**src/rtl/pipeline_ctrl_if.sv**
```systemverilog
// Pipeline control bundle: per-stage stall requests and exception info flowing into the
// sequencing controller, and the merged stall vector, flush, redirect PC, watchdog pulse and
// stall-cycle count flowing back out.
//   master : pipeline side (drives requests, consumes control)
//   slave  : controller side (consumes requests, drives control)
interface pipeline_ctrl_if;
  logic        stallreq_from_if;
  logic        stallreq_from_id;
  logic        stallreq_from_ex;
  logic        stallreq_from_mem;
  logic [31:0] excepttype_i;
  logic [31:0] cp0_epc_i;
  logic        cnt_clr;
  logic [5:0]  stall;
  logic        flush;
  logic [31:0] new_pc;
  logic        bus_timeout;
  logic [31:0] stall_cnt;

  modport master (
    output stallreq_from_if, stallreq_from_id, stallreq_from_ex, stallreq_from_mem,
    output excepttype_i, cp0_epc_i, cnt_clr,
    input  stall, flush, new_pc, bus_timeout, stall_cnt
  );

  modport slave (
    input  stallreq_from_if, stallreq_from_id, stallreq_from_ex, stallreq_from_mem,
    input  excepttype_i, cp0_epc_i, cnt_clr,
    output stall, flush, new_pc, bus_timeout, stall_cnt
  );
endinterface

```
**src/rtl/pipeline_ctrl.sv**
```systemverilog
// Central pipeline sequencing controller for the 6-stage pipeline (pc, if, id, ex, mem, wb).
// Merges stage stall requests into the shared stall vector, sequences exception flushes with
// a one-cycle RECOVER window, converts a hung data access into a synthetic exception via a
// watchdog, and keeps a saturating stall-cycle counter.
// Ports:
//   clk  : clock, all state updates on rising edge
//   rst  : synchronous active-high reset; forces all combinational outputs to 0 while high
//   bus  : pipeline_ctrl_if.slave (requests/exception in; stall/flush/new_pc/bus_timeout/
//          stall_cnt out)
module pipeline_ctrl #(
  parameter logic [31:0] EXC_VECTOR = 32'h0000_0020,
  parameter logic [31:0] ERET_CODE  = 32'h0000_000e,
  parameter int unsigned TIMEOUT    = 255
) (
  input logic            clk,
  input logic            rst,
  pipeline_ctrl_if.slave bus
);

  localparam bit              WdEn   = (TIMEOUT != 0);
  localparam int unsigned     WdW    = (TIMEOUT == 0) ? 1 : $clog2(TIMEOUT + 1);
  localparam logic [WdW-1:0]  WdLast = (TIMEOUT == 0) ? '0 : WdW'(TIMEOUT - 1);

  typedef enum logic [0:0] {StRun, StRecover} state_e;

  state_e         state_q, state_d;
  logic [WdW-1:0] wait_q, wait_d;
  logic [31:0]    cnt_q, cnt_d;

  logic [5:0]  merged;
  logic        exc;
  logic        wd_fire;
  logic        flush;
  logic [5:0]  stall;
  logic [31:0] new_pc;

  always_comb begin
    merged = 6'b000000;
    if (state_q == StRecover) begin
      // Only the if request is real here; id/ex/mem hold flushed bubbles.
      if (bus.stallreq_from_if) merged = 6'b000011;
    end else if (bus.stallreq_from_mem) begin
      merged = 6'b011111;
    end else if (bus.stallreq_from_ex) begin
      merged = 6'b001111;
    end else if (bus.stallreq_from_id) begin
      merged = 6'b000111;
    end else if (bus.stallreq_from_if) begin
      merged = 6'b000011;
    end

    exc     = (state_q == StRun) && (bus.excepttype_i != '0);
    // Exception wins over a simultaneous watchdog expiry.
    wd_fire = WdEn && (state_q == StRun) && bus.stallreq_from_mem && (wait_q == WdLast) && !exc;
    flush   = exc | wd_fire;
    stall   = flush ? 6'b000000 : merged;

    new_pc = '0;
    if (exc) begin
      new_pc = (bus.excepttype_i == ERET_CODE) ? bus.cp0_epc_i : EXC_VECTOR;
    end else if (wd_fire) begin
      new_pc = EXC_VECTOR;
    end
  end

  always_comb begin
    state_d = flush ? StRecover : StRun;
    wait_d  = '0;
    if (WdEn && (state_q == StRun) && bus.stallreq_from_mem && !flush) begin
      wait_d = wait_q + 1'b1;
    end
    cnt_d = cnt_q;
    if (bus.cnt_clr) begin
      cnt_d = '0;
    end else if (stall[0] && !flush && (cnt_q != 32'hFFFF_FFFF)) begin
      cnt_d = cnt_q + 32'd1;
    end
  end

  always_ff @(posedge clk) begin
    if (rst) begin
      state_q <= StRun;
      wait_q  <= '0;
      cnt_q   <= '0;
    end else begin
      state_q <= state_d;
      wait_q  <= wait_d;
      cnt_q   <= cnt_d;
    end
  end

  assign bus.stall       = rst ? 6'b000000 : stall;
  assign bus.flush       = rst ? 1'b0 : flush;
  assign bus.new_pc      = rst ? 32'h0 : new_pc;
  assign bus.bus_timeout = rst ? 1'b0 : wd_fire;
  assign bus.stall_cnt   = cnt_q;

endmodule

```
**src/flat_wrapper.sv**
```systemverilog
// flat-port wrapper written by rule: the top's interface ports become plain ports
module pipeline_ctrl_flat 
#(
  parameter logic [31:0] EXC_VECTOR = 32'h0000_0020,
  parameter logic [31:0] ERET_CODE  = 32'h0000_000e,
  parameter int unsigned TIMEOUT    = 255
)
  (clk, rst, bus_stallreq_from_if, bus_stallreq_from_id, bus_stallreq_from_ex, bus_stallreq_from_mem, bus_excepttype_i, bus_cp0_epc_i, bus_cnt_clr, bus_stall, bus_flush, bus_new_pc, bus_bus_timeout, bus_stall_cnt);
  pipeline_ctrl_if bus_i ();
  input logic clk;
  input logic rst;
  input wire logic [$bits(bus_i.stallreq_from_if)-1:0] bus_stallreq_from_if;
  input wire logic [$bits(bus_i.stallreq_from_id)-1:0] bus_stallreq_from_id;
  input wire logic [$bits(bus_i.stallreq_from_ex)-1:0] bus_stallreq_from_ex;
  input wire logic [$bits(bus_i.stallreq_from_mem)-1:0] bus_stallreq_from_mem;
  input wire logic [$bits(bus_i.excepttype_i)-1:0] bus_excepttype_i;
  input wire logic [$bits(bus_i.cp0_epc_i)-1:0] bus_cp0_epc_i;
  input wire logic [$bits(bus_i.cnt_clr)-1:0] bus_cnt_clr;
  output wire logic [$bits(bus_i.stall)-1:0] bus_stall;
  output wire logic [$bits(bus_i.flush)-1:0] bus_flush;
  output wire logic [$bits(bus_i.new_pc)-1:0] bus_new_pc;
  output wire logic [$bits(bus_i.bus_timeout)-1:0] bus_bus_timeout;
  output wire logic [$bits(bus_i.stall_cnt)-1:0] bus_stall_cnt;
  assign bus_i.stallreq_from_if = bus_stallreq_from_if;
  assign bus_i.stallreq_from_id = bus_stallreq_from_id;
  assign bus_i.stallreq_from_ex = bus_stallreq_from_ex;
  assign bus_i.stallreq_from_mem = bus_stallreq_from_mem;
  assign bus_i.excepttype_i = bus_excepttype_i;
  assign bus_i.cp0_epc_i = bus_cp0_epc_i;
  assign bus_i.cnt_clr = bus_cnt_clr;
  assign bus_stall = bus_i.stall;
  assign bus_flush = bus_i.flush;
  assign bus_new_pc = bus_i.new_pc;
  assign bus_bus_timeout = bus_i.bus_timeout;
  assign bus_stall_cnt = bus_i.stall_cnt;
  pipeline_ctrl #(.EXC_VECTOR(EXC_VECTOR), .ERET_CODE(ERET_CODE), .TIMEOUT(TIMEOUT)) u_core (.clk(clk), .rst(rst), .bus(bus_i));
endmodule
```
**config.mk**
```make
export PLATFORM = asap7
export DESIGN_NAME = pipeline_ctrl_flat
export DESIGN_NICKNAME = d
export VERILOG_FILES = /design/src/rtl/pipeline_ctrl_if.sv /design/src/rtl/pipeline_ctrl.sv /design/src/flat_wrapper.sv
export SDC_FILE = /design/constraint.sdc
export NUM_CORES = 1
export LEC_CHECK = 0
export BUFFER_PORTS_ARGS = -buffer_cell BUFx2_ASAP7_75t_R
export CAP_MARGIN = 20
export CORE_UTILIZATION = 48
export CORNER = TC
export DETAILED_ROUTE_END_ITERATION = 8
export PLACE_DENSITY = 0.89
export RECOVER_POWER = 50
export SLEW_MARGIN = 15
export SYNTH_ARGS = -nofsm -noshare
export SYNTH_HDL_FRONTEND = slang
export SYNTH_SLANG_ARGS = --single-unit
```
**constraint.sdc**
```tcl
# times in ps, capacitances in fF
create_clock -name clk -period 390 [get_ports clk]
set_input_delay 19.5 -clock clk [delete_from_list [all_inputs] [get_ports clk]]
set_output_delay 19.5 -clock clk [all_outputs]
set_load 1 [all_outputs]
```
# Word level (Yosys, flattened, before mapping)
# Cells that the tools add are included.
[word_totals] regBits=41 inputBits=71 wordCells=37
[classes] add_sub_neg=2 n_mux=14 bitwise_logic=3 n_eq_ne=3 n_reduce_logical=12
[op_table] cell="$mux 32" count=3
[op_table] cell="$mux 6" count=7
[op_table] cell="$add 32x1->32 const B" count=1
[op_table] cell="$eq 32x4->1 const B" count=1
[op_table] cell="$ne 32x32->1 const B" count=1
[op_table] cell="$reduce_bool 32->1" count=1
[op_table] cell="$add 8x1->8 const B" count=1
[op_table] cell="$eq 8x8->1 const B" count=1
[op_table] cell="$logic_and 1x1->1" count=7
[op_table] cell="$reduce_or 2->1" count=2
[op_table] cell="$mux 1" count=3
[op_table] cell="$logic_not 1->1" count=2
[op_table] cell="$mux 2" count=1
[op_table] cell="$not 1->1" count=2
[op_table] cell="$or 1x1->1" count=1

# Longest topological paths before layout
# Gate-level depths: netlist of the first run.
[logic_depth] ltp_word=9 depth_mapped=9 ltp_nobuf=6

# Least setup slack after synthesis of the first run
# Ideal clock, no wire load.
[synth_timing] path_kind="flip-flop to flip-flop" startpoint="register u_core.cnt_q[1], in the netlist u_core.bus.stall_cnt[1]" endpoint="register u_core.cnt_q[20], in the netlist u_core.bus.stall_cnt[20]" path_stages_with_launch=8 period_less_slack_ps=336.5 t_required_ps=369.8 setup_ps=20.2 slack_ps=53.5 t_arrival_ps=316.4 path_cell_list="DFFHQNx1 > OR5x1 > OR4x1 > BUFx6f > OR3x1 > OR4x1 > OAI21x1 > AND3x2"
[synth_via] elab_chain_cells=2 word_cells_on_any_way=3 classes_between="add/sub (1); eq/ne (1); reduce/logical (1)"
[synth_lines] element="start: declaration" line="pipeline_ctrl.sv:28" text="logic [31:0] cnt_q, cnt_d;"
[synth_lines] element="start signal: assignment" line="pipeline_ctrl.sv:88" text="cnt_q <= cnt_d;"
[synth_lines] element="branches (longest 2 deep; another with $add 32x1->32)"
# Parallel ways; which one is timed is not known.
# A chain may end at the register's enable or synchronous reset.

# Worst setup path in the final report of the first run
[layout_timing] startpoint="register u_core.cnt_q[2], in the netlist u_core.bus.stall_cnt[2]" endpoint="register u_core.cnt_q[27], in the netlist u_core.bus.stall_cnt[27]"
# The elaborated chain is that of the path after synthesis.

==> results of run 1 <==
-- per-stage QoR --
step | setup slack [ps] | area, µm² | hold WS (ps) | utilization
after floorplan | 53.5 | 37.8 | 16.9 | -
after global placement | 30.3 | 49.3 | 45.4 | 0.648
after detailed placement | 20.0 | 49.3 | 46.8 | 0.648
after CTS | 14.7 | 50.2 | 2.08 | 0.660
after global routing | 3.05 | 50.2 | 12.4 | 0.660
final | 9.30 | 50.2 | 14.0 | 0.660
-- registers in the layout (all words and copies together) (netlist names) --
| name | cells |
|---|---|
| u_core.bus.stall_cnt | 32 |
| u_core.state_q | 1 |
| u_core.wait_q | 8 |
-- cell families after synthesis --
| group | Yosys count |
|---|---|
| AO/OA/AOI/OAI | 59 |
| XOR/XNOR | 2 |
| buffers and inverters | 56 |
| flip-flops | 41 |
| other | 1 |
| AND/OR/NAND/NOR | 166 |
-- power breakdown --
part	total [µW]	switching (µW)	internal, µW
Combinational	25.7	11.9	13.8
Clock	62.2	40.9	21.3
Sequential	124	0.459	123
Total	212	53.2	159
-- cell usage in the layout (no fill, tap or decap), drive strengths merged, types with 14 or more instances in the layout --
cell and n:
NOR2 16, BUF 162, INV 38, AND3 26
AND2 37, DFFHQN 41, AO21 18, OR4 22
NAND2 14, OR3 20
-- what timing repair did --
action                                 4_1_cts  5_1_grt
endpoints found under the hold margin        7        3
setup buffers                                0        0
hold buffers                                 4        1
-- worst register-to-register path: cells and delay by family, from the launching register on --
family / cells / stage delay, ps
AO/OA/AOI/OAI: 2 / 58
AND/OR/NAND/NOR: 4 / 247
flip-flops: 1 / 74
-- worst paths after layout --
check | to | slack (ps) | depth (start not counted)
min | u_core.bus.stall_cnt[15] | 14 | 4
min reg2reg | u_core.bus.stall_cnt[7] | 61 | 1
max reg2reg | u_core.bus.stall_cnt[27] | 9 | 6
max | u_core.bus.stall_cnt[27] | 9 | 6
-- final cells by class --
| type | instances | area, µm² |
|---|---|---|
| well taps | 64 | 1.87 |
| fillers | 429 | 25.8 |
| clock buffers | 7 | 0.554 |
| repair buffers | 155 | 11.4 |
| multi-input cells | 227 | 22.7 |
| tie cells | 1 | 0.0437 |
| flip-flops and latches | 41 | 12.0 |
| clock inverters | 1 | 0.0729 |
| inverters | 37 | 1.62 |
-- routing by layer --
layer,wire [µm],track usage,up-vias
M2,311,0.200,1714
M6,0,0,0
M1,-,-,1422
M5,68,0.0431,0
M7,0,0,-
M3,454,0.197,298
M4,129,0.0465,96
==> results.md, run 1 <==
| Result | Reported | Unit |
|---|---|---|
| Clock slew at reported path FFs | 39 | ps |
| Startpoint class of the critical path | flip-flop | - |
| Max transition margin | 0.410 | - |
| Final Cycle Share | 0.976 | - |
| RSZ-0062 raised after global routing | false | - |
| Die Y | 10.9 | µm |
| Crit. Startpoint | u_core.bus.stall_cnt[2] | - |
| Min-delay worst type | input port to flip-flop | - |
| Vias post-DR | 3,530 | - |
| Clock skew | 5.77 | ps |
| Synthesized flop and latch total | 41 | - |
| Gates resized, CTS repair | 0 | - |
| Kind of end point of the critical path | flip-flop | - |
| Share of synthesized cell area in full adder, half adder and majority cells | 0 | - |
| Async set or reset register ratio after synthesis | 0 | - |
| Count of final max-slew check failures | 0 | - |
| Yosys top cell area share | 0.316 | - |
| Non-filler cells in the finished layout | 533 | - |
| Number of buffers created by CTS | 5 | - |
| Area share of xor/xnor cells in the synthesized design | 0.00848 | - |
| GRT Resource Usage Total | 0.0995 | - |
| Placer Congestion | 0.634 | - |
| Largest buffer count on any clock path | 2 | - |
| Diode insertion count for antenna repair | 0 | - |
| Overall die area | 118 | µm² |
| Pin count of the biggest net entering global routing | 32 | - |
| R2R Path Start | u_core.bus.stall_cnt[2] | - |
| Post-Place Cells | 520 | - |
| Number of buffer and inverter instances along the worst setup path | 0 | - |
| Tmin final | 381 | ps |
| Main flop type after synthesis | DFFHQNx1 | - |
| Critical-path cell with the highest stage delay | DFFHQNx1 | - |
| Top post-synthesis cells by area | DFFHQNx1 (32%), AND2x2 (8.3%), AND3x1 (5.8%), OR4x1 (5.4%), OR3x1 (4.6%) | - |
| Most frequent cell after synthesis | DFFHQNx1 | - |
| Average routed wire per standard cell | 1.81 | µm |
| Core Region | 76.0 | µm² |
| Placed wire-length estimate | 787 | µm |
| Post-synthesis average cell area | 0.116 | µm² |
| Peak per-stage delay on the critical path | 74 | ps |
| Cell at the root of the clock tree | BUFx2 | - |
| Max Cap Viol | 0 | - |
| Yosys warning total | 1 | - |
| Wire length of the first global-routing pass | 1580 | µm |
| Site Rows | 32 | - |
| Share of synthesized cell area in and, or, nand and nor gates | 0.418 | - |
| Worst hold start | bus_cnt_clr | - |
| Commonest cells in the netlist | DFFHQNx1 (41), INVx1 (37), AND2x2 (36) | - |
| Mapped Cells | 325 | - |
| Vias in the first global route | 3,461 | - |
| Final #Nets | 539 | - |
| Cell area power density | 4220 | mW/mm² |
| Main combinational cell family by area after synthesis | simple AND/OR/NAND/NOR gates | - |
| Outcome | finished clean | - |
| Via/cell ratio | 6.62 | - |
| Starting DRC count in detailed routing | 97 | - |
| Sum of overflow across all layers after global routing | 0 | - |
| Least-Margin Pin Slew | 189 | ps |
| Skew-Pair Late Insertion Delay | 55 | ps |
| Number of port buffers | 141 | - |
| DIE WIDTH | 10.9 | µm |
| Final total negative setup slack | 0 | ps |
| Pre-antenna DRT Iters | 3 | - |
| Wire length reported by the detailed router | 963 | µm |
| Final ANT Viol Nets | 0 | - |
| Setup violation total in the final timing report | 0 | - |
| Fraction of layout cells with a size suffix above 1 | 0.499 | - |
| Power consumption | 212 | µW |
| Number of sinks handled by clock tree synthesis | 41 | - |
| Initial standard-cell utilization of the core | 0.497 | - |
| Final number of hold-violating endpoints | 0 | - |
| Required time of the worst setup path | 443 | ps |
| Arr. time, crit path | 434 | ps |
| Dominant delay contributor by cell family on the critical path | simple AND/OR/NAND/NOR gates | - |
| Mapped cell area | 37.8 | µm² |
| Complex-gate fraction of the synthesized area | 0.174 | - |
| H-tree levels | 2 | - |
| Number of top-level pins | 143 | - |
| Netlist cell types | 32 | - |
| Maximum fanout along the worst path | 12 | - |
| Leakage power of the design | 0.0499 | µW |
| Path type of the worst setup path | flip-flop to flip-flop | - |
| Cell accounting for the most synthesized area | DFFHQNx1 | - |
| Syn nets | 396 | - |
| List of cells traversed by the critical path | OR5x1 -> OR4x1 -> OR3x1 -> AND5x1 -> AO21x1 -> OA211x2 | - |
| CTS tree | done | - |
| Area growth syn-to-layout | 32.9 | % |
| Max VDD drop | 0.00193 | V |
| DRC viols | 0 | - |
| Maximum frequency from static timing analysis | 2.63 | GHz |
| Share of synthesized area occupied by flip-flops and latches | 0.316 | - |
No activity file was read; power rests on OpenSTA's default activity.
==> run 2, diff against run 1 <==
- CORE_UTILIZATION: 48 -> 30
- PLACE_DENSITY: 0.89 -> 0.63
- SLEW_MARGIN: 15 -> default
==> results.md, run 2 (synthesis gave the netlist of run 1 again) <==
| Result | Reported | Unit | vs previous |
|---|---|---|---|
| Outcome | finished clean | - |  |
| Final #Nets | 538 | - | -0.19% |
| Via/cell ratio | 6.42 | - | -3.1% |
| Cell at the root of the clock tree | BUFx4 | - |  |
| Non-filler cells in the finished layout | 549 | - | +3.0% |
| Fraction of layout cells with a size suffix above 1 | 0.497 | - | -0.00215 |
| CTS tree | done | - |  |
| Non-Filler Cell Area, Final | 50.8 | µm² | +1.1% |
| Core Region | 124 | µm² | +63% |
| Final standard cell utilization of the core | 0.410 | - | -0.250 |
| Initial standard-cell utilization of the core | 0.306 | - | -0.192 |
| Pre-antenna DRT Iters | 4 | - | +1 |
| Leakage power of the design | 0.0501 | µW | +0.48% |
| Fillcell total | 665 | - | +55% |
| Commonest cells after routing, fill and taps aside | BUFx2 (151), DFFHQNx1 (41), INVx1 (37) | - |  |
| Final total negative setup slack | 0 | ps | unchanged |
| Required time of the worst setup path | 443 | ps | about the same |
| Pin count of the biggest net entering global routing | 32 | - | unchanged |
| Final ANT Viol Nets | 0 | - | unchanged |
| Number of buffers created by CTS | 5 | - | unchanged |
| DRC viols | 0 | - | unchanged |
| Least-Margin Pin Slew | 187 | ps | -1.77 ps |
| RSZ-0062 raised after global routing | false | - |  |
| Site Rows | 41 | - | +28% |
| Setup violation total in the final timing report | 0 | - | unchanged |
| Max VDD drop | 0.00314 | V | +63% |
| List of cells traversed by the critical path | OR5x1 -> OR4x1 -> OR3x1 -> AND5x1 -> AO21x1 -> OA211x2 | - |  |
| Clock slew at reported path FFs | 24 | ps | -15 ps |
| Number of top-level pins | 143 | - | unchanged |
| Max reg flops | 32 | - | unchanged |
| Number of port buffers | 141 | - | unchanged |
| DIE WIDTH | 13.2 | µm | +22% |
| Wire length of the first global-routing pass | 1600 | µm | +1.1% |
| Overall die area | 175 | µm² | +48% |
| Max Cap Viol | 0 | - | unchanged |
| Die Y | 13.2 | µm | +22% |
| Number of sinks handled by clock tree synthesis | 41 | - | unchanged |
| Average routed wire per standard cell | 1.80 | µm | -0.49% |
| Max transition margin | 0.416 | - | +0.00552 |
| Placed wire-length estimate | 802 | µm | +2.0% |
| Sum of overflow across all layers after global routing | 0 | - | unchanged |
| Final Cycle Share | 0.942 | - | -0.0345 |
| Wire length reported by the detailed router | 987 | µm | +2.5% |
| Cell area power density | 4310 | mW/mm² | +2.1% |
| Critical-path cell with the highest stage delay | OR3x1 | - |  |
| Setup Buffers After CTS | 0 | - | unchanged |
| Placed Area | 49.9 | µm² | +1.2% |
| Vias post-DR | 3,525 | - | -0.14% |
| Commonest non-fill, non-tap cell in the layout | BUFx2 | - |  |
| Dominant delay contributor by cell family on the critical path | simple AND/OR/NAND/NOR gates | - |  |
| Placer Congestion | 0.603 | - | -5.0% |
| Maximum frequency from static timing analysis | 2.72 | GHz | +3.7% |
| Min-delay worst type | input port to flip-flop | - |  |
| Clock skew | 4.72 | ps | -1.05 ps |
| Diode insertion count for antenna repair | 0 | - | unchanged |
| H-tree levels | 2 | - | unchanged |
| Peak per-stage delay on the critical path | 69 | ps | -5 ps |
| Count of final max-slew check failures | 0 | - | unchanged |
| Maximum fanout along the worst path | 12 | - | unchanged |
| Skew-Pair Late Insertion Delay | 57 | ps | +2 ps |
| Tmin final | 367 | ps | -13.4 ps |
| Final number of hold-violating endpoints | 0 | - | unchanged |
| Kind of end point of the critical path | flip-flop | - |  |
| Area growth syn-to-layout | 34.3 | % |  |
| Largest buffer count on any clock path | 2 | - | unchanged |
| Number of buffer and inverter instances along the worst setup path | 0 | - | unchanged |
| GRT Resource Usage Total | 0.0677 | - | -0.0319 |
| Vias in the first global route | 3,393 | - | -2.0% |
| Startpoint class of the critical path | flip-flop | - |  |
| Path type of the worst setup path | flip-flop to flip-flop | - |  |
| Arr. time, crit path | 421 | ps | -13 ps |
| Post-Place Cells | 538 | - | +3.5% |
| Starting DRC count in detailed routing | 64 | - | -34% |
==> run 2: final timing paths <==
path	startpoint	end	slack (ps)	cells after the start
max	u_core.bus.stall_cnt[3]	u_core.bus.stall_cnt[27]	23	6
min	bus_stallreq_from_mem	u_core.wait_q[7]	6	3
max reg2reg	u_core.bus.stall_cnt[3]	u_core.bus.stall_cnt[27]	23	6
min reg2reg	u_core.bus.stall_cnt[7]	u_core.bus.stall_cnt[7]	63	1
==> run 2: metal layers <==
| layer | GRT usage | part of all wire | vias to the layer above | wire (µm) |
|---|---|---|---|---|
| M1 | - | - | 1419 | - |
| M2 | 0.149 | 0.38 | 1774 | 379 |
| M3 | 0.124 | 0.44 | 250 | 433 |
| M4 | 0.0342 | 0.12 | 82 | 114 |
| M5 | 0.0275 | 0.061 | 0 | 60 |
| M6 | 0 | 0 | 0 | 0 |
| M7 | 0 | 0 | - | 0 |
==> run 2: through the flow <==
stage	total power [µW]	setup slack (ps)	hold WS [ps]
global placement	155	28.8	46.2
CTS	220	23.7	4.09
floorplan	141	53.5	16.9
finish	219	22.7	6.29
detailed placement	155	27.9	47.0
global route	225	10.6	4.60
==> run 2: worst register-to-register path, delay by kind of cell, from the launching register on <==
kind | cells | stage delay (ps)
and+or+nand+nor | 4 | 242
DFF | 1 | 67
AOI/OAI and AO/OA | 2 | 56
==> run 2: cell type report <==
cell class / instances / area [µm²] / share of cell area
Clock buffer: 6 / 0.583 / 0.0115
Clock inverter: 1 / 0.102 / 0.00201
Inverter: 37 / 1.62 / 0.0319
Multi-Input combinational cell: 227 / 22.7 / 0.447
Sequential cell: 41 / 12.0 / 0.235
Tap cell: 82 / 2.39 / 0.0471
Tie cell: 1 / 0.0437 / 0.000861
Timing Repair Buffer: 154 / 11.4 / 0.225
==> run 2: repair_timing <==
item	4_1_cts	5_1_grt
hold buffers	4	0
gates resized for setup	0	0
endpoints found under the setup margin	0	0
hold endpoints to repair	5	0
==> run 2: where the power goes <==
| group | internal [µW] | switching, µW |
|---|---|---|
| clock network | 27.5 | 41.3 |
| logic | 13.7 | 11.8 |
| registers | 124 | 0.473 |
